Note: the PDK is modified. The flow below ran on ASAP7 with modified .lib files, in which the cells' delays, pin capacitances and power were randomly rescaled. The results are therefore not those of the original ASAP7. The other PDK files (.lef, .gds, wire RC) are unchanged.

--- config.mk ---
export PLATFORM = asap7
export DESIGN_NAME = sobel_frame_ctrl
export DESIGN_NICKNAME = d
export VERILOG_FILES = /design/src/rtl/sobel_frame_ctrl.sv
export SDC_FILE = /design/constraint.sdc
export NUM_CORES = 1
export LEC_CHECK = 0
export BUFFER_PORTS_ARGS = -buffer_cell BUFx2_ASAP7_75t_R
export CORE_ASPECT_RATIO = 0.7
export CORE_MARGIN = 2.5
export CORE_UTILIZATION = 49
export CORNER = TC
export DETAILED_ROUTE_END_ITERATION = 10
export PLACE_DENSITY = 0.95
export SLEW_MARGIN = 25
export SYNTH_ARGS = -nofsm -noshare
export SYNTH_HDL_FRONTEND = slang
export SYNTH_SLANG_ARGS = --single-unit
export TC_NLDM_LIB_FILES = /design/modified/asap7sc7p5t_AO_RVT_TT_nldm_211120.lib /design/modified/asap7sc7p5t_INVBUF_RVT_TT_nldm_220122.lib /design/modified/asap7sc7p5t_OA_RVT_TT_nldm_211120.lib /design/modified/asap7sc7p5t_SIMPLE_RVT_TT_nldm_211120.lib /design/modified/asap7sc7p5t_SEQ_RVT_TT_nldm_220123.lib
--- constraint.sdc ---
# times in ps, capacitances in fF
create_clock -name clk_i -period 460 [get_ports clk_i]
set_input_delay 23 -clock clk_i [delete_from_list [all_inputs] [get_ports clk_i]]
set_output_delay 23 -clock clk_i [all_outputs]
set_load 2 [all_outputs]
--- src/rtl/sobel_frame_ctrl.sv ---
// Frame-level controller for the sobel engine: IM/OM port ownership, engine reset/start
// sequencing, finish detection, write-pipeline drain and done/timeout reporting.
module sobel_frame_ctrl #(
    parameter int DATA_WIDTH     = 8,
    parameter int ADDR_WIDTH     = 16,
    parameter int DRAIN_CYCLES   = 2,
    parameter int TIMEOUT_CYCLES = 1 << 20,
    parameter int FRAME_CNT_W    = 16
) (
    input  logic                   clk_i,
    input  logic                   rst_ni,
    input  logic                   start_i,
    output logic                   busy_o,
    output logic                   done_o,
    output logic                   timeout_o,
    output logic [FRAME_CNT_W-1:0] frame_cnt_o,
    input  logic                   host_req_i,
    input  logic                   host_we_i,
    input  logic [ADDR_WIDTH-1:0]  host_addr_i,
    input  logic [DATA_WIDTH-1:0]  host_wdata_i,
    output logic                   host_gnt_o,
    output logic                   host_rvalid_o,
    output logic [DATA_WIDTH-1:0]  host_rdata_o,
    output logic                   eng_rst_no,
    input  logic                   eng_finish_i,
    input  logic [ADDR_WIDTH-1:0]  eng_rd_addr_i,
    output logic [DATA_WIDTH-1:0]  eng_rd_data_o,
    input  logic                   eng_wr_en_i,
    input  logic [ADDR_WIDTH-1:0]  eng_wr_addr_i,
    input  logic [DATA_WIDTH-1:0]  eng_wr_data_i,
    output logic                   im_we_o,
    output logic [ADDR_WIDTH-1:0]  im_addr_o,
    output logic [DATA_WIDTH-1:0]  im_wdata_o,
    input  logic [DATA_WIDTH-1:0]  im_rdata_i,
    output logic                   om_we_o,
    output logic [ADDR_WIDTH-1:0]  om_addr_o,
    output logic [DATA_WIDTH-1:0]  om_wdata_o,
    input  logic [DATA_WIDTH-1:0]  om_rdata_i
);

    // state | meaning
    // IDLE  | host owns IM/OM, engine held in reset, waiting for start_i
    // ARM   | one cycle: engine takes the memories, engine reset released at exit
    // RUN   | engine processing; bounded by the timeout counter
    // DRAIN | finish seen; OM writes still forwarded while the engine pipeline empties

    localparam int TO_W = $clog2(TIMEOUT_CYCLES + 1);
    localparam int DR_W = $clog2(DRAIN_CYCLES + 1);
    localparam logic [TO_W-1:0] TO_LAST = TO_W'(TIMEOUT_CYCLES - 1);
    localparam logic [DR_W-1:0] DR_LAST = DR_W'(DRAIN_CYCLES - 1);

    typedef enum logic [1:0] {S_IDLE, S_ARM, S_RUN, S_DRAIN} state_e;

    state_e                 state_q, state_d;
    logic [TO_W-1:0]        to_cnt_q, to_cnt_d;
    logic [DR_W-1:0]        dr_cnt_q, dr_cnt_d;
    logic                   eng_rst_n_q, eng_rst_n_d;
    logic                   timeout_q, timeout_d;
    logic                   done_q, done_d;
    logic                   rvalid_q, rvalid_d;
    logic [FRAME_CNT_W-1:0] frame_cnt_q, frame_cnt_d;

    always_ff @(posedge clk_i) begin
        if (!rst_ni) begin
            state_q     <= S_IDLE;
            to_cnt_q    <= '0;
            dr_cnt_q    <= '0;
            eng_rst_n_q <= 1'b0;
            timeout_q   <= 1'b0;
            done_q      <= 1'b0;
            rvalid_q    <= 1'b0;
            frame_cnt_q <= '0;
        end else begin
            state_q     <= state_d;
            to_cnt_q    <= to_cnt_d;
            dr_cnt_q    <= dr_cnt_d;
            eng_rst_n_q <= eng_rst_n_d;
            timeout_q   <= timeout_d;
            done_q      <= done_d;
            rvalid_q    <= rvalid_d;
            frame_cnt_q <= frame_cnt_d;
        end
    end

    always_comb begin
        state_d     = state_q;
        to_cnt_d    = '0;
        dr_cnt_d    = '0;
        eng_rst_n_d = eng_rst_n_q;
        timeout_d   = timeout_q;
        done_d      = 1'b0;
        frame_cnt_d = frame_cnt_q;
        rvalid_d    = host_req_i && !host_we_i && (state_q == S_IDLE);
        case (state_q)
            S_IDLE: begin
                eng_rst_n_d = 1'b0;
                if (start_i) begin
                    state_d   = S_ARM;
                    timeout_d = 1'b0;
                end
            end
            S_ARM: begin
                eng_rst_n_d = 1'b1;
                state_d     = S_RUN;
            end
            S_RUN: begin
                // A finish on the last allowed cycle still counts as a completed frame.
                if (eng_finish_i) begin
                    state_d = S_DRAIN;
                end else if (to_cnt_q == TO_LAST) begin
                    state_d     = S_IDLE;
                    timeout_d   = 1'b1;
                    eng_rst_n_d = 1'b0;
                end else begin
                    to_cnt_d = to_cnt_q + TO_W'(1);
                end
            end
            S_DRAIN: begin
                if (dr_cnt_q == DR_LAST) begin
                    state_d     = S_IDLE;
                    done_d      = 1'b1;
                    frame_cnt_d = frame_cnt_q + FRAME_CNT_W'(1);
                    eng_rst_n_d = 1'b0;
                end else begin
                    dr_cnt_d = dr_cnt_q + DR_W'(1);
                end
            end
            default: state_d = S_IDLE;
        endcase
    end

    always_comb begin
        busy_o        = (state_q != S_IDLE);
        host_gnt_o    = host_req_i && (state_q == S_IDLE);
        done_o        = done_q;
        timeout_o     = timeout_q;
        frame_cnt_o   = frame_cnt_q;
        eng_rst_no    = eng_rst_n_q;
        host_rvalid_o = rvalid_q;
        host_rdata_o  = om_rdata_i;
        eng_rd_data_o = im_rdata_i;
        im_wdata_o    = host_wdata_i;
        om_wdata_o    = eng_wr_data_i;
        if (state_q == S_IDLE) begin
            im_we_o   = host_req_i && host_we_i;
            im_addr_o = host_addr_i;
            om_we_o   = 1'b0;
            om_addr_o = host_addr_i;
        end else begin
            im_we_o   = 1'b0;
            im_addr_o = eng_rd_addr_i;
            om_we_o   = eng_wr_en_i;
            om_addr_o = eng_wr_addr_i;
        end
    end

endmodule

--- asap7_excerpts/config.mk ---
# From asap7/config.mk (excerpt)
# A value set with ?= is a default, which the design's own settings replace.
export DONT_USE_CELLS          = *x1p*_ASAP7* *xp*_ASAP7*
export DONT_USE_CELLS          += SDF* ICG*
export IO_PLACER_H             ?= M4
export IO_PLACER_V             ?= M5
export MIN_ROUTING_LAYER       ?= M2
export MIN_CLK_ROUTING_LAYER   ?= M4
export MAX_ROUTING_LAYER       ?= M7
--- asap7_excerpts/tech.lef ---
# From asap7/lef/asap7_tech_1x_201209.lef (excerpt)
LAYER M1
  TYPE ROUTING ;
  DIRECTION VERTICAL ;
  PITCH 0.036 ;
  WIDTH 0.018 ;
END M1
LAYER M2
  TYPE ROUTING ;
  DIRECTION HORIZONTAL ;
  WIDTH 0.018 ;
  PITCH 0.045 0.036 ;
END M2
LAYER M3
  TYPE ROUTING ;
  DIRECTION VERTICAL ;
  PITCH 0.036 ;
  WIDTH 0.018 ;
END M3
LAYER M4
  TYPE ROUTING ;
  DIRECTION HORIZONTAL ;
  PITCH 0.048 ;
  WIDTH 0.024 ;
END M4
LAYER M5
  TYPE ROUTING ;
  DIRECTION VERTICAL ;
  PITCH 0.048 ;
  WIDTH 0.024 ;
END M5
LAYER M6
  TYPE ROUTING ;
  DIRECTION HORIZONTAL ;
  PITCH 0.064 ;
  WIDTH 0.032 ;
END M6
LAYER M7
  TYPE ROUTING ;
  DIRECTION VERTICAL ;
  PITCH 0.064 ;
  WIDTH 0.032 ;
  TYPE ROUTING ;
  DIRECTION VERTICAL ;
END M7
# From asap7/lef/asap7sc7p5t_28_R_1x_220121a.lef (excerpt)
SITE asap7sc7p5t
  CLASS CORE ;
  SIZE 0.054 BY 0.270 ;
END asap7sc7p5t
--- asap7_excerpts/setRC.tcl ---
# From asap7/setRC.tcl (excerpt)
# Resistance in kohm and capacitance in fF, per um of wire. Final timing uses extracted values instead.
set_layer_rc -layer M2 -resistance 4.62311E-02 -capacitance 1.84542E-01
set_layer_rc -layer M3 -resistance 3.63251E-02 -capacitance 1.53955E-01
set_layer_rc -layer M4 -resistance 2.03083E-02 -capacitance 1.89434E-01
set_layer_rc -layer M5 -resistance 1.93005E-02 -capacitance 1.71593E-01
set_layer_rc -layer M6 -resistance 1.18619E-02 -capacitance 1.76146E-01
set_layer_rc -layer M7 -resistance 1.25311E-02 -capacitance 1.47030E-01
set_wire_rc -signal -resistance 3.23151E-02 -capacitance 1.73323E-01
set_wire_rc -clock -resistance 5.13971E-02 -capacitance 1.44549E-01
--- asap7_excerpts/modified/cells.lib ---
/* modified .lib: these are not the original PDK's values */
/* An excerpt, not the whole library; the values are the modified ones that the flow read. It holds,
   for a selection of cell families, the type with the most instances after synthesis of the first
   run. It also covers part of the worst setup path after synthesis of the first run. Delay tables
   are given for some arcs of that path, cut to the rows and columns near its slews and loads. The
   other tables are samples, cut to their first index points. Units and nominal conditions, the same
   in each file, are given once. Everything else is left out. */
/* /design/modified/asap7sc7p5t_AO_RVT_TT_nldm_211120.lib (modified) */
library (asap7sc7p5t_AO_RVT_TT_nldm_211120) {
  delay_model : table_lookup;
  capacitive_load_unit (1,ff);
  leakage_power_unit : "1pW";
  time_unit : "1ps";
  voltage_unit : "1V";
  nom_voltage : 0.7;
  lu_table_template (delay_template_7x7_x1) {
    variable_1 : input_net_transition;
    variable_2 : total_output_net_capacitance;
  }
  cell (AO21x1_ASAP7_75t_R) {
    area : 0.08748;
    leakage_power () {
      value : 116.48;
    }
    pin (Y) {
      direction : output;
      function : "(A1 * A2) + (B)";
      timing () {
        related_pin : "A1";
        timing_sense : positive_unate;
        timing_type : combinational;
        cell_rise (delay_template_7x7_x1) {
          index_1 ("5, 10");
          index_2 ("0.72, 1.44");
          values ( \
            "11.2751, 13.4881", \
            "12.0243, 14.2362" \
          );
        }
      }
    }
    pin (A1) {
      direction : input;
      capacitance : 0.578266;
    }
    pin (A2) {
      direction : input;
      capacitance : 0.592821;
    }
    pin (B) {
      direction : input;
      capacitance : 0.593566;
    }
  }
}
/* /design/modified/asap7sc7p5t_INVBUF_RVT_TT_nldm_220122.lib (modified) */
library (asap7sc7p5t_INVBUF_RVT_TT_nldm_211120) {
  lu_table_template (delay_template_7x7_x1) {
    variable_1 : input_net_transition;
    variable_2 : total_output_net_capacitance;
  }
  power_lut_template (power_template_7x7_x1) {
    variable_1 : input_transition_time;
    variable_2 : total_output_net_capacitance;
  }
  cell (BUFx2_ASAP7_75t_R) {
    area : 0.0729;
    leakage_power () {
      value : 278.309;
    }
    pin (Y) {
      direction : output;
      function : "A";
      internal_power () {
        related_pin : "A";
        rise_power (power_template_7x7_x1) {
          index_1 ("5, 10, 20");
          index_2 ("1.44, 2.88, 5.76");
          values ( \
            "0.165103, 0.172999, 0.180129", \
            "0.161641, 0.168881, 0.176955", \
            "0.154433, 0.159055, 0.164239" \
          );
        }
      }
    }
    pin (A) {
      direction : input;
      capacitance : 0.443452;
    }
  }
  cell (BUFx3_ASAP7_75t_R) {
    area : 0.08748;
    pin (Y) {
      direction : output;
      function : "A";
      timing () {
        related_pin : "A";
        timing_sense : positive_unate;
        timing_type : combinational;
        cell_fall (delay_template_7x7_x1) {
          index_1 ("10, 20");
          index_2 ("5.76, 11.52");
          values ( \
            "16.54, 21.0774", \
            "19.0215, 23.4437" \
          );
        }
      }
    }
    pin (A) {
      direction : input;
      capacitance : 0.52256;
    }
  }
  cell (INVx1_ASAP7_75t_R) {
    area : 0.04374;
    leakage_power () {
      value : 74.1803;
    }
    pin (Y) {
      direction : output;
      function : "!A";
      timing () {
        related_pin : "A";
        timing_sense : negative_unate;
        timing_type : combinational;
        cell_rise (delay_template_7x7_x1) {
          index_1 ("5, 10");
          index_2 ("0.72, 1.44");
          values ( \
            "7.18344, 10.2349", \
            "9.04733, 12.0805" \
          );
        }
      }
    }
    pin (A) {
      direction : input;
      capacitance : 0.483544;
    }
  }
}
/* /design/modified/asap7sc7p5t_OA_RVT_TT_nldm_211120.lib (modified) */
library (asap7sc7p5t_OA_RVT_TT_nldm_211120) {
  lu_table_template (delay_template_7x7_x1) {
    variable_1 : input_net_transition;
    variable_2 : total_output_net_capacitance;
  }
  cell (OA21x2_ASAP7_75t_R) {
    area : 0.10206;
    pin (Y) {
      direction : output;
      function : "(A1 * B) + (A2 * B)";
      timing () {
        related_pin : "A2";
        timing_sense : positive_unate;
        timing_type : combinational;
        cell_fall (delay_template_7x7_x1) {
          index_1 ("10, 20");
          index_2 ("1.44, 2.88");
          values ( \
            "19.8391, 22.5761", \
            "22.3281, 25.064" \
          );
        }
      }
    }
    pin (A1) {
      direction : input;
      capacitance : 0.42156;
    }
    pin (A2) {
      direction : input;
      capacitance : 0.444517;
    }
    pin (B) {
      direction : input;
      capacitance : 0.435217;
    }
  }
  cell (OAI21x1_ASAP7_75t_R) {
    area : 0.11664;
    leakage_power () {
      value : 154.094;
    }
    pin (Y) {
      direction : output;
      function : "(!A1 * !A2) + (!B)";
    }
    pin (A1) {
      direction : input;
      capacitance : 0.845424;
    }
    pin (A2) {
      direction : input;
      capacitance : 0.723898;
    }
    pin (B) {
      direction : input;
      capacitance : 0.950524;
    }
  }
}
/* /design/modified/asap7sc7p5t_SIMPLE_RVT_TT_nldm_211120.lib (modified) */
library (asap7sc7p5t_SIMPLE_RVT_TT_nldm_211120) {
  lu_table_template (delay_template_7x7_x1) {
    variable_1 : input_net_transition;
    variable_2 : total_output_net_capacitance;
  }
  power_lut_template (power_template_7x7_x1) {
    variable_1 : input_transition_time;
    variable_2 : total_output_net_capacitance;
  }
  cell (AND3x1_ASAP7_75t_R) {
    area : 0.08748;
    leakage_power () {
      value : 169.277;
    }
    pin (Y) {
      direction : output;
      function : "(A * B * C)";
      timing () {
        related_pin : "A";
        timing_sense : positive_unate;
        timing_type : combinational;
        cell_rise (delay_template_7x7_x1) {
          index_1 ("5, 10, 20");
          index_2 ("0.72, 1.44, 2.88");
          values ( \
            "12.4848, 14.6408, 18.3279", \
            "13.2234, 15.4064, 19.0511", \
            "14.8571, 16.9773, 20.6579" \
          );
        }
      }
      internal_power () {
        related_pin : "C";
        rise_power (power_template_7x7_x1) {
          index_1 ("5, 10");
          index_2 ("0.72, 1.44, 2.88");
          values ( \
            "0.11538, 0.120413, 0.125822", \
            "0.111586, 0.116388, 0.12183" \
          );
        }
      }
    }
    pin (A) {
      direction : input;
      capacitance : 0.501292;
    }
    pin (B) {
      direction : input;
      capacitance : 0.470063;
    }
    pin (C) {
      direction : input;
      capacitance : 0.469446;
    }
  }
  cell (NAND2x1_ASAP7_75t_R) {
    area : 0.08748;
    leakage_power () {
      value : 135.941;
    }
    pin (Y) {
      direction : output;
      function : "(!A) + (!B)";
      timing () {
        related_pin : "A";
        timing_sense : negative_unate;
        timing_type : combinational;
        cell_rise (delay_template_7x7_x1) {
          index_1 ("5, 10, 20");
          index_2 ("0.72, 1.44");
          values ( \
            "7.99037, 10.2728", \
            "9.31123, 11.6686", \
            "12.128, 14.441" \
          );
        }
      }
    }
    pin (A) {
      direction : input;
      capacitance : 1.02979;
    }
    pin (B) {
      direction : input;
      capacitance : 1.02994;
    }
  }
  cell (NOR2x1_ASAP7_75t_R) {
    area : 0.08748;
    leakage_power () {
      value : 134.583;
    }
    pin (Y) {
      direction : output;
      function : "(!A * !B)";
    }
    pin (A) {
      direction : input;
      capacitance : 0.921251;
    }
    pin (B) {
      direction : input;
      capacitance : 0.935806;
    }
  }
  cell (NOR3x1_ASAP7_75t_R) {
    area : 0.16038;
    pin (Y) {
      direction : output;
      function : "(!A * !B * !C)";
      timing () {
        related_pin : "C";
        timing_sense : negative_unate;
        timing_type : combinational;
        cell_rise (delay_template_7x7_x1) {
          index_1 ("5, 10, 20");
          index_2 ("0.72, 1.44");
          values ( \
            "7.09894, 8.80292", \
            "7.95774, 9.67523", \
            "9.31993, 11.0968" \
          );
        }
      }
    }
    pin (A) {
      direction : input;
      capacitance : 1.21057;
    }
    pin (B) {
      direction : input;
      capacitance : 1.17595;
    }
    pin (C) {
      direction : input;
      capacitance : 1.13638;
    }
  }
  cell (OR3x1_ASAP7_75t_R) {
    area : 0.08748;
    leakage_power () {
      value : 128.422;
    }
    pin (Y) {
      direction : output;
      function : "(A) + (B) + (C)";
    }
    pin (A) {
      direction : input;
      capacitance : 0.597424;
    }
    pin (B) {
      direction : input;
      capacitance : 0.558593;
    }
    pin (C) {
      direction : input;
      capacitance : 0.558881;
    }
  }
  cell (OR4x1_ASAP7_75t_R) {
    area : 0.10206;
    pin (Y) {
      direction : output;
      function : "(A) + (B) + (C) + (D)";
      timing () {
        related_pin : "A";
        timing_sense : positive_unate;
        timing_type : combinational;
        cell_fall (delay_template_7x7_x1) {
          index_1 ("20, 40");
          index_2 ("2.88, 5.76, 11.52");
          values ( \
            "26.4119, 32.8185, 44.271", \
            "29.6901, 36.1019, 47.546" \
          );
        }
      }
    }
    pin (A) {
      direction : input;
      capacitance : 0.602137;
    }
    pin (B) {
      direction : input;
      capacitance : 0.557374;
    }
    pin (C) {
      direction : input;
      capacitance : 0.553255;
    }
    pin (D) {
      direction : input;
      capacitance : 0.572904;
    }
  }
  cell (XNOR2x2_ASAP7_75t_R) {
    area : 0.16038;
    leakage_power () {
      value : 477.805;
    }
    pin (Y) {
      direction : output;
      function : "(A * B) + (!A * !B)";
      timing () {
        related_pin : "A";
        timing_sense : positive_unate;
        timing_type : combinational;
        when : "B";
        cell_rise (delay_template_7x7_x1) {
          index_1 ("5, 10");
          index_2 ("1.44, 2.88, 5.76");
          values ( \
            "13.8533, 16.1913, 20.2063", \
            "14.5838, 16.9214, 20.9372" \
          );
        }
      }
    }
    pin (A) {
      direction : input;
      capacitance : 1.03101;
    }
    pin (B) {
      direction : input;
      capacitance : 0.996769;
    }
  }
}
/* /design/modified/asap7sc7p5t_SEQ_RVT_TT_nldm_220123.lib (modified) */
library (asap7sc7p5t_SEQ_RVT_TT_nldm_220123) {
  lu_table_template (delay_template_7x7) {
    variable_1 : input_net_transition;
    variable_2 : total_output_net_capacitance;
  }
  power_lut_template (passive_power_template_7x1) {
    variable_1 : input_transition_time;
  }
  cell (DFFHQNx1_ASAP7_75t_R) {
    area : 0.2916;
    leakage_power () {
      value : 303.253;
    }
    pin (QN) {
      direction : output;
      function : "IQN";
      timing () {
        related_pin : "CLK";
        timing_sense : non_unate;
        timing_type : rising_edge;
        cell_fall (delay_template_7x7) {
          index_1 ("5, 10, 20");
          index_2 ("2.88, 5.76, 11.52");
          values ( \
            "54.2293, 65.6615, 84.6426", \
            "55.8285, 67.261, 86.2374", \
            "58.838, 70.2734, 89.2564" \
          );
        }
      }
    }
    pin (CLK) {
      direction : input;
      capacitance : 0.474736;
      internal_power () {
        when : "(!D * !QN)";
        fall_power (passive_power_template_7x1) {
          index_1 ("5, 10");
          values ( \
            "0.545145, 0.541885" \
          );
        }
      }
    }
    pin (D) {
      direction : input;
      capacitance : 0.558822;
    }
    ff (IQN,IQNN) {
      clocked_on : "CLK";
      next_state : "!D";
    }
  }
}
Results with the modified .lib:
# == Yosys cells after proc, flatten, opt, wreduce, memory -nomap -nowiden ==
# Cells that the tools add are included.
# op_classes
addsub,3
n_eq_ne,10
mux,18
n_bitwise,3
reduce_logical,15
# ops
cell,n
two-way mux 16 bit,2
adder 21 x 1 -> 21 bit (second input constant),1
equality test 21 x 20 -> 1 bit (second input constant),1
adder 16 x 1 -> 16 bit (second input constant),1
two-way mux 1 bit,9
two-way mux 2 bit,4
inequality test 2 bit (second input constant),4
one-hot mux 2 bit (4 select lines),1
AND reduction 3 bit,2
equality test 2 x 1 -> 1 bit (second input constant),2
equality test 2 bit (second input constant),2
logical AND 1 bit,4
one-hot mux 1 bit (4 select lines),1
AND reduction 2 bit,2
AND reduction 4 bit,1
nonzero test 2 bit,2
OR reduction 4 bit,1
inequality test 3 bit (second input constant),1
NOT 1 bit,3
OR reduction 3 bit,1
adder 2 x 1 -> 2 bit (second input constant),1
logical NOT 2 bit,1
one-hot mux 1 bit (2 select lines),1
logical NOT 1 bit,1
# word_totals
reg_bits,45
word_cells,57

# == Logic depth before layout (Yosys ltp) ==
# Gate-level depths: netlist of the first run.
# depth
ltp_word,4
ltp_mapped,7

# == Worst setup path before layout of the first run ==
# No wires, ideal clock.
# synth_timing
path_type,reg2reg
startpoint,register to_cnt_q[0]
endpoint,register to_cnt_q[19]
setup_time_ps,17.4
arrival_ps,172.2
required_time_ps,442.6
slack_ps,270.3
path_stages_with_launch,7
n_path_buf,1
synth_period_minus_slack_ps,189.7
cell_sequence,DFFHQNx1 > OR4x1 > OR3x1 > BUFx3 > OR3x1 > OA21x2 > NOR3x1
# synth_via
elab_chain_cells,2
word_cells_on_any_way,3
# synth_lines
item,line_no,rtl
start: declaration,55,"logic [TO_W-1:0] to_cnt_q, to_cnt_d;"
start signal: assignment,75,to_cnt_q <= to_cnt_d;
"parallel branches: the longest is 2 deep, another holds adder 21 x 1 -> 21 bit",-,
# Several ways; the timed one is not identified.
# A chain may end at the register's enable or synchronous reset.

# == Worst setup path after layout of the first run ==
# layout_timing
startpoint,register state_q[1]
endpoint,output port om_addr_o[12]
# layout_via
elab_chain_cells,2
# layout_lines
item,line_no,rtl
start: declaration,54,"state_e state_q, state_d;"
start signal: assignment,74,state_q <= state_d;
logical NOT 2 bit,144,if (state_q == S_IDLE) begin
two-way mux 16 bit,144,
end: declaration,36,"output logic [ADDR_WIDTH-1:0] om_addr_o,"
# No other way between the ends.

# == Use of the excerpt's cells after synthesis of the first run ==
# synth_cell_usage
cell_type,n,total_area_um2
BUFx2,47,3.426
DFFHQNx1,45,13.122
AND3x1,40,3.499
AO21x1,39,3.412
INVx1,33,1.443
NAND2x1,16,1.400
OR3x1,14,1.225
OAI21x1,9,1.050
OR4x1,9,0.919
XNOR2x2,7,1.123
OA21x2,4,0.408
NOR2x1,3,0.262
NOR3x1,2,0.321
BUFx3,2,0.175
types not in the excerpt (9),47,4.811
all cells,317,36.596

# == Worst setup path after synthesis of the first run, arc by arc ==
# No wires, ideal clock.
# synth_path_start
path_type,reg2reg
launch_clk_at_ps,0.0
# synth_path_arcs
cell_type,pins,edge_in_out,in_slew_ps,output_load_fF,cell_delay_ps,out_arrival_ps
DFFHQNx1,CLK->QN,rise->fall,0.0,3.40,54.7,54.7
OR4x1,A->Y,fall->fall,35.2,4.35,32.2,86.9
OR3x1,B->Y,fall->fall,22.2,1.70,20.9,107.8
BUFx3,A->Y,fall->fall,10.8,5.98,16.9,124.8
OR3x1,C->Y,fall->fall,12.2,1.97,20.5,145.2
OA21x2,A2->Y,fall->fall,11.7,1.14,19.7,164.9
NOR3x1,C->Y,fall->rise,8.4,0.56,7.3,172.2
# synth_path_end
arrival_ps,172.2
required_time_ps,442.6
slack_ps,270.3

Results with the modified .lib:
==> results of run 1 <==
[power by group]
group	internal (mW)	switching, mW	leakage (nW)
combinational	0.0524	0.0499	47.1
sequential	0.112	0.00588	13.0
clock	0.0393	0.0385	2.89
[sequential cells by signal, summed over array words and instances (netlist names)]
signal / flops
state_q: 2
frame_cnt_o: 16
to_cnt_q: 21
host_rvalid_o: 1
timeout_o: 1
eng_rst_no: 1
done_o: 1
dr_cnt_q: 2
[metrics by stage]
step | cells | area, µm²
floorplan | 317 | 36.6
global placement | 431 | 42.6
detailed placement | 431 | 42.6
CTS | 441 | 43.8
global route | 441 | 43.8
finish | 441 | 43.8
[cells in the final DEF, fill, tap and decap left out, drive strengths merged, types with 3 or more instances in the layout]
cell type / synthesis / routed
OA21: 4 / 4
OAI21: 9 / 9
OR4: 9 / 9
NAND2: 16 / 16
BUF: 49 / 120
OR3: 14 / 14
OR5: 7 / 7
AND2: 20 / 20
AND3: 40 / 40
XNOR2: 7 / 7
OR2: 9 / 9
AO21: 39 / 39
INV: 33 / 34
NOR2: 3 / 3
XOR2: 4 / 4
DFFHQN: 45 / 45
[tightest hold or removal path: stages]
cell	delay (ps)
BUFx2	11
OR4x1	13
NOR3x1	8
[routing by layer]
layer / global-route usage / routed length, µm / vias to the layer above
M7: 0 / 0 / -
M3: 0.0936 / 343 / 237
M5: 0.0170 / 43 / 16
M4: 0.0406 / 179 / 69
M6: 0.00399 / 3 / 0
M2: 0.133 / 389 / 1447
M1: - / - / 1170
[area by class of cell]
class	count	share of cell area
repair buffers	113	0.188
clock inverters	1	0.00166
multi-input cells	190	0.420
well taps	52	0.0346
flip-flops and latches	45	0.299
inverters	33	0.0329
clock buffers	7	0.0229
[worst paths after layout]
check             depth (start not counted)             to  slack (ps)          from
setup / recovery                          4  om_addr_o[12]         188    state_q[1]
hold / removal                            3   to_cnt_q[19]           3  eng_finish_i
setup reg to reg                          4   to_cnt_q[13]         213    state_q[0]
hold reg to reg                           1         done_o          49   dr_cnt_q[1]
[repair_timing]
| action | in CTS | in global routing |
|---|---|---|
| endpoints found under the setup margin | 0 | 0 |
| hold endpoints to repair | 1 | 0 |
| hold buffers | 2 | 0 |
[Yosys cell counts]
cell type,instances
OAI21x1,9
AND3x1,40
OR4x1,9
AOI21x1,2
OA21x2,4
OR5x1,7
NAND2x1,16
OA22x2,1
AO21x1,39
AO32x1,1
BUFx2,47
OR3x1,14
OR2x2,9
XOR2x2,4
BUFx3,2
AND2x2,20
OA211x2,1
DFFHQNx1,45
AND4x1,2
NOR2x1,3
NOR3x1,2
INVx1,33
XNOR2x2,7
[cells by family after synthesis]
group / count (synthesis) / share of synthesized area
and+or+nand+nor: 122 / 0.306
buffers and inverters: 82 / 0.138
AOI/OAI and AO/OA: 57 / 0.150
DFF: 45 / 0.359
xor gates and xnor gates: 11 / 0.0482
==> results.cfg, run 1 <==
[run_status]
run_status = completed

[sta]
timing.hold.ws_ps = 3.13
finalClockSkew_ps = 4.02
finalMaxSlewViolations = 0
finalHoldViolations = 0
tightestPinTransition_ps = 135
timing.slew.headroom = 0.580
fin_crit_sh = 0.591
final_period_minus_worst_setup_slack_ps = 272
setup_tns_ps = 0
setup_viol_count_final = 0
achievable-frequency_ghz = 3.68
rsz_0062_raised_after_global_routing = no
timing.final.ws_setup_ps = 188

[synthesis]
netlist-cell-type-count = 23
yosysTopAreaCell = DFFHQNx1
yosys_reg_bits = 45
netlist_instances = 317
synthesis.yosys.warnings = 1
syn_area_um2 = 36.6
synth.avg_cell_area_um2 = 0.115
postSynthNetCount = 404
synth_sequential_area_ratio = 0.359
netlist_top_cells_area = DFFHQNx1 (36%), AND3x1 (9.6%), BUFx2 (9.4%)
yosys.area.top_type_share = 0.359

[run]
cap_violations = 0

[setup_path]
crit_arrival_ps = 249
critical_path_startpoint_category = flip-flop
path_delay_family = flip-flops
critPathSlowestCell = DFFHQNx1
critical_path_peak_fanout = 34
crit_end_category = output port
critPathRequiredTime_ps = 437
path_buf_inv = 2
timing_worst_setup_path_type = reg -> out
critPathMaxStageDelay_ps = 100
crit_path_cell_trace = NAND2x1 -> BUFx3 -> AO21x1 -> BUFx2

[pwr]
ir_drop_mv = 3.28
total_power_after_layout_mw = 0.298
p_per_area_nw_per_um2 = 6790
power_leakage_nw = 63.0

[die]
rows = 26
die_width_um = 15.3
design.die.area_um2 = 187
boundaryPins = 175
die_height_um = 12.2
initial_utilization = 0.508
core_area_um2 = 72.0

[routing]
routed_antenna_nets = 0
drt_iter0_drc = 81
drc = 0
route.vias.total = 2939
totalWireLength_um = 958
per_cell_routed_wire_length_um = 2.17
detail_route.vias_per_cell = 6.66
drt_first_pass_iters = 2

[final_layout]
combined_area_of_the_multi_input_logic_cells_um2 = 18.4
antenna_cells = 0
register_area_um2 = 13.1
finalNetCount = 475
utilization = 0.609
fill_cell_count = 338
post_route_cells_drive_above_1_share = 0.429
synthToLayoutAreaGrowth_pct = 19.8

[global_route]
global_route.overflow_total = 0
grt_pass1_wl_um = 1390
grt_start_max_net_pins = 35
gr-usage-all-layers = 0.0580
vias_in_the_first_global_route = 2602

[placement]
place_worst_setup_slack_ps = 211
place.detailed.hpwl_um = 813
number_of_port_buffers = 110
gp_congestion = 0.555

[cts]
clk_root_buffer_cell = BUFx2
post_cts.repair.setup_buffers = 0
cts_tree = done
ctsLongestPathBuffers = 2
clkSinkCount = 45
clkSlewWorstSetupHoldPaths_ps = 29
clkLatencyLatePin_ps = 37
post_cts.resized_instances = 0
cts_max_level = 2
numCtsBuffers = 5

[hold_path]
worstHoldPathType = in -> reg
Note: power is estimated with default switching activity, not from simulation.
==> run 2: changes to the inputs <==
--- a/config.mk
+++ b/config.mk
@@ -8,10 +8,10 @@
 export BUFFER_PORTS_ARGS = -buffer_cell BUFx2_ASAP7_75t_R
 export CORE_ASPECT_RATIO = 0.7
 export CORE_MARGIN = 2.5
-export CORE_UTILIZATION = 49
+export CORE_UTILIZATION = 41
 export CORNER = TC
 export DETAILED_ROUTE_END_ITERATION = 10
-export PLACE_DENSITY = 0.95
+export PLACE_DENSITY = 0.88
 export SLEW_MARGIN = 25
 export SYNTH_ARGS = -nofsm -noshare
 export SYNTH_HDL_FRONTEND = slang
==> constraint.sdc (replaced) <==
# times in ps, capacitances in fF
create_clock -name clk_i -period 230 [get_ports clk_i]
set_input_delay 11.5 -clock clk_i [delete_from_list [all_inputs] [get_ports clk_i]]
set_output_delay 11.5 -clock clk_i [all_outputs]
set_load 2 [all_outputs]
Results with the modified .lib:
==> run 2 against run 1 <==
Final area increased by 1.1%. Total power up 97%. Critical path type unchanged. Global-route usage decreased by 0.43 points. Largest power group unchanged.
==> results.cfg, run 2 (synthesis results as in run 1) <==
[routing]
drt_iter0_drc = 96
routed_antenna_nets = 0
detail_route.vias_per_cell = 6.69
route.vias.total = 3016
drt_first_pass_iters = 4
totalWireLength_um = 990
per_cell_routed_wire_length_um = 2.20
drc = 0

[cts]
clk_root_buffer_cell = BUFx4
clkLatencyLatePin_ps = 38
clkSlewWorstSetupHoldPaths_ps = 18
numCtsBuffers = 5
ctsLongestPathBuffers = 2
clkSinkCount = 45
post_cts.repair.setup_buffers = 0
cts_max_level = 2
post_cts.resized_instances = 0
cts_tree = done
cts_hold_repair.buffers = 6

[pwr]
clockPowerShare = 0.239
power_report.internal_total_mw = 0.400
power.net_switching_mw = 0.186
seq_power_share = 0.387
share_of_total_power_consumed_by_net_switching = 0.317
power_leakage_nw = 64.1
p_per_area_nw_per_um2 = 13200
total_power_after_layout_mw = 0.586
ir_drop_mv = 5.75
pwr-share-comb = 0.373

[die]
rows = 28
core_area_um2 = 84.9
die_height_um = 12.9
design.die.area_um2 = 210
die_width_um = 16.3
boundaryPins = 175
initial_utilization = 0.431

[run_status]
run_status = completed

[global_route]
gr-usage-all-layers = 0.0536
grt_start_max_net_pins = 35
grt_pass1_wl_um = 1450
vias_in_the_first_global_route = 2786
global_route.overflow_total = 0

[setup_path]
critical_path_peak_fanout = 34
path_buf_inv = 3
r2r_cells = 6
crit_path_cell_trace = BUFx3 -> NAND2x1 -> BUFx3 -> AO21x1 -> BUFx2
critical_path_startpoint_category = flip-flop
crit_path_frequent_cell = BUFx3
critical_path_depth = 5
crit_path_from = state_q[1]
critPathSlowestCell = DFFHQNx1
worst_r2r_startpoint = to_cnt_q[0]
critPathRequiredTime_ps = 219
path_delay_family = buffers and inverters
critPathMaxStageDelay_ps = 50
crit_arrival_ps = 205
timing_worst_setup_path_type = reg -> out
crit_end_category = output port

[sta]
final_period_minus_worst_setup_slack_ps = 217
finalMaxSlewViolations = 0
timing.slew.headroom = 0.826
setup_viol_count_final = 0
fin_crit_sh = 0.943
tightestPinTransition_ps = 55.7
achievable-frequency_ghz = 4.61
setup_tns_ps = 0
finalClockSkew_ps = 2.80
finalHoldViolations = 0
rsz_0062_raised_after_global_routing = no

[placement]
number_of_port_buffers = 110
gp_congestion = 0.585
place.detailed.hpwl_um = 823

[final_layout]
max_ffs_per_register = 21
synthToLayoutAreaGrowth_pct = 21.2
mostFrequentLayoutCells = BUFx2 (116), DFFHQNx1 (45), AND3x1 (40), AO21x1 (39), INVx1 (33)
regMostFlops = to_cnt_q
antenna_cells = 0
finalNetCount = 482
post_route_cells_drive_above_1_share = 0.438
commonest_non_fill_non_tap_cell_in_the_layout = BUFx2

[hold_path]
worstHoldPathType = in -> reg
worstHoldPathCells = 4
worst_hold_startpoint = start_i

[run]
cap_violations = 0
[run 2: cell count changes in the layout (fill, tap and decap cells not counted)]
cell	before	now
BUFx2	117	116
BUFx3	1	4
BUFx4	0	5
BUFx16f	2	1
[run 2: power by group through the flow]
stage	Sequential, mW	Combinational (mW)	Clock [mW]
6_report	0.227	0.219	0.140
5_1_grt	0.227	0.231	0.147
4_1_cts	0.227	0.222	0.141
3_5_place_dp	0.235	0.220	0
3_3_place_gp	0.235	0.218	0
2_1_floorplan	0.235	0.156	0
[run 2: cell type report]
| cell class | count | area (µm²) |
|---|---|---|
| Clock inverter | 1 | 0.0729 |
| Tap cell | 56 | 1.63 |
| Sequential cell | 45 | 13.1 |
| Inverter | 33 | 1.44 |
| Multi-Input combinational cell | 190 | 18.4 |
| Clock buffer | 6 | 0.831 |
| Timing Repair Buffer | 120 | 8.81 |
| Fill cell | 417 | 40.6 |
[run 2: per-layer routing]
metal | share of wire | wire length [µm] | track usage
M3 | 0.36 | 357 | 0.0827
M5 | 0.033 | 33 | 0.0123
M7 | 0 | 0 | 0
M2 | 0.41 | 405 | 0.125
M6 | 0.0030 | 3 | 0.00405
M4 | 0.19 | 190 | 0.0423
[run 2: worst min-delay path, stage by stage]
cell    delay, ps
BUFx2          10
INVx1           6
OR2x2          12
AO32x1         12
[run 2: metrics by stage]
step	instances	setup WS [ps]	utilization	hold slack [ps]	area [µm²]
floorplan	317	40.3	-	13.1	36.6
global placement	438	36.7	0.506	23.0	43.0
detailed placement	438	31.5	0.506	23.0	43.0
CTS	451	14.7	0.522	2.47	44.3
global route	451	4.81	0.522	2.51	44.3
finish	451	13.1	0.522	3.22	44.3
[run 2: worst paths after layout]
path	end	slack [ps]
worst min register to register	frame_cnt_o[14]	49
worst max register to register	to_cnt_q[18]	30
worst min-delay path	timeout_o	3
worst max-delay path	im_addr_o[11]	13
==> run 3: changes to the inputs <==
--- a/config.mk
+++ b/config.mk
@@ -12,6 +12,7 @@
 export CORNER = TC
 export DETAILED_ROUTE_END_ITERATION = 10
 export PLACE_DENSITY = 0.88
+export RECOVER_POWER = 50
 export SLEW_MARGIN = 25
 export SYNTH_ARGS = -nofsm -noshare
 export SYNTH_HDL_FRONTEND = slang
==> constraint.sdc (replaced) <==
# times in ps, capacitances in fF
create_clock -name clk_i -period 180 [get_ports clk_i]
set_input_delay 9 -clock clk_i [delete_from_list [all_inputs] [get_ports clk_i]]
set_output_delay 9 -clock clk_i [all_outputs]
set_load 2 [all_outputs]
Results with the modified .lib:
==> run 3 against run 2 <==
The run now ends with setup timing unresolved. Clock power grew 62%. Utilization grew 4.6 points. Global-route usage grew 0.32 points. Final area grew 8.8%. Die area is the same. Non-clock buffer count grew 30. Sequential share of layout area shrank 2.4 points. Register-to-register slack lost 35 ps. Worst setup slack lost 18 ps. Clock-buffer cell count grew 1. Sequential power grew 27%. Via count grew 6.1%. Critical path type is now reg -> reg. Largest power group is now combinational logic. Highest routed layer unchanged.
==> results.cfg, run 3 (synthesis results as in run 1) <==
[run_status]
run_status = finished with violations
failed_checks = setup timing

[final_layout]
utilization = 0.568
max_ffs_per_register = 21
synthToLayoutAreaGrowth_pct = 31.9
finalNetCount = 512
post-route-cell-area_um2 = 48.3
commonest_non_fill_non_tap_cell_in_the_layout = BUFx2
final-instance-count-excl-fill = 482
mostFrequentLayoutCells = BUFx2 (103), DFFHQNx1 (45), BUFx3 (43), AND3x1 (40), AO21x1 (39)
post_route_cells_drive_above_1_share = 0.488
regMostFlops = to_cnt_q
antenna_cells = 0

[global_route]
gr-usage-all-layers = 0.0568
vias_in_the_first_global_route = 2792
grt_pass1_wl_um = 1530
grt_start_max_net_pins = 25
global_route.overflow_total = 0

[setup_path]
crit_path_cell_trace = BUFx3 -> OR2x2 -> OR5x1 -> OR5x1 -> XNOR2x2 -> AND2x2
crit_end_category = flip-flop
path_delay_family = simple AND/OR/NAND/NOR gates
path_buf_inv = 1
critPathSlowestCell = DFFHQNx1
critPathRequiredTime_ps = 208
critical_path_peak_fanout = 4
critical_path_startpoint_category = flip-flop
critPathMaxStageDelay_ps = 52
crit_arrival_ps = 213
crit_path_frequent_cell = OR5x1
timing_worst_setup_path_type = reg -> reg

[pwr]
power_leakage_nw = 79.7
p_per_area_nw_per_um2 = 17200
ir_drop_mv = 8.85
total_power_after_layout_mw = 0.830

[die]
die_width_um = 16.3
core_area_um2 = 84.9
die_height_um = 12.9
boundaryPins = 175
rows = 28
design.die.area_um2 = 210
initial_utilization = 0.431

[cts]
ctsLongestPathBuffers = 2
clkSlewWorstSetupHoldPaths_ps = 19
clkLatencyLatePin_ps = 39
clk_root_buffer_cell = BUFx4
cts_tree = done
cts_max_level = 2
numCtsBuffers = 5
clkSinkCount = 45

[routing]
detail_route.vias_per_cell = 6.64
drt_first_pass_iters = 4
drc = 0
totalWireLength_um = 1050
route.vias.total = 3200
routed_antenna_nets = 0
drt_iter0_drc = 121
m4WireLength_um = 189
top_metal_layer_carrying_routed_signals = M6
dr_wl_m3_um = 405
per_cell_routed_wire_length_um = 2.18
drt-m2-wl_um = 429

[sta]
finalMaxSlewViolations = 0
final_period_minus_worst_setup_slack_ps = 185
achievable-frequency_ghz = 5.42
finalClockSkew_ps = 3.59
rsz_0062_raised_after_global_routing = yes
fin_crit_sh = 1.03
setup_viol_count_final = 23
timing.final.ws_setup_ps = -4.65
finalHoldViolations = 0
tightestPinTransition_ps = 46.6
setup_tns_ps = -44.5
timing.slew.headroom = 0.855

[hold_path]
worstHoldPathType = in -> reg

[placement]
number_of_port_buffers = 110
detailed_place.area_um2 = 45.1
place_inst = 461
place.detailed.hpwl_um = 855
gp_congestion = 0.577

[run]
cap_violations = 0
## run 3: layout make-up
| cell class | instances | area [µm²] |
|---|---|---|
| clock buffer | 7 | 1.15 |
| clock inverter | 1 | 0.350 |
| fill | 382 | 36.7 |
| inverter | 33 | 1.46 |
| multi-input combinational | 190 | 18.6 |
| sequential | 45 | 13.1 |
| tap | 56 | 1.63 |
| timing repair buffer | 150 | 11.9 |
## run 3: metal layers
metal,vias up,GRT usage
M2,1622,0.132
M1,1243,-
M3,249,0.0942
M7,-,0
M4,70,0.0404
M5,16,0.0111
M6,0,0.00202
## run 3: worst register-to-register path, delay by kind of cell (launching register included)
kind | cells | stage delay [ps]
XOR/XNOR | 1 | 20
buffers and inverters | 1 | 15
flip-flops | 1 | 52
AND/OR/NAND/NOR | 4 | 88
## run 3: where the power goes
part | switching [mW] | total (mW) | internal (mW)
clock | 0.103 | 0.227 | 0.124
sequential | 0.00216 | 0.289 | 0.287
combinational | 0.151 | 0.313 | 0.162
total | 0.256 | 0.830 | 0.573
## run 3: worst paths after layout
path	startpoint	to	slack [ps]	cells after the start
setup reg to reg	state_q[1]	frame_cnt_o[12]	-5	6
hold reg to reg	frame_cnt_o[14]	frame_cnt_o[14]	48	1
setup / recovery	state_q[1]	frame_cnt_o[12]	-5	6
hold / removal	eng_finish_i	to_cnt_q[19]	2	4
## run 3: timing repair
item / CTS / global route
cloned: 1 / 0
hold buffers: 7 / 0
resized for setup: 11 / 17
setup buffers: 3 / 2
pin swaps: 2 / 10
setup endpoints to repair: 52 / 60
hold endpoints to repair: 14 / 0
## run 3: per-stage QoR
stage | setup slack (ps) | hold slack [ps]
6_report | -4.65 | 1.95
5_1_grt | -7.86 | 2.24
4_1_cts | -2.80 | 1.33
3_5_place_dp | -1.51 | 18.0
3_3_place_gp | 2.83 | 18.0
2_1_floorplan | -8.81 | 10.6
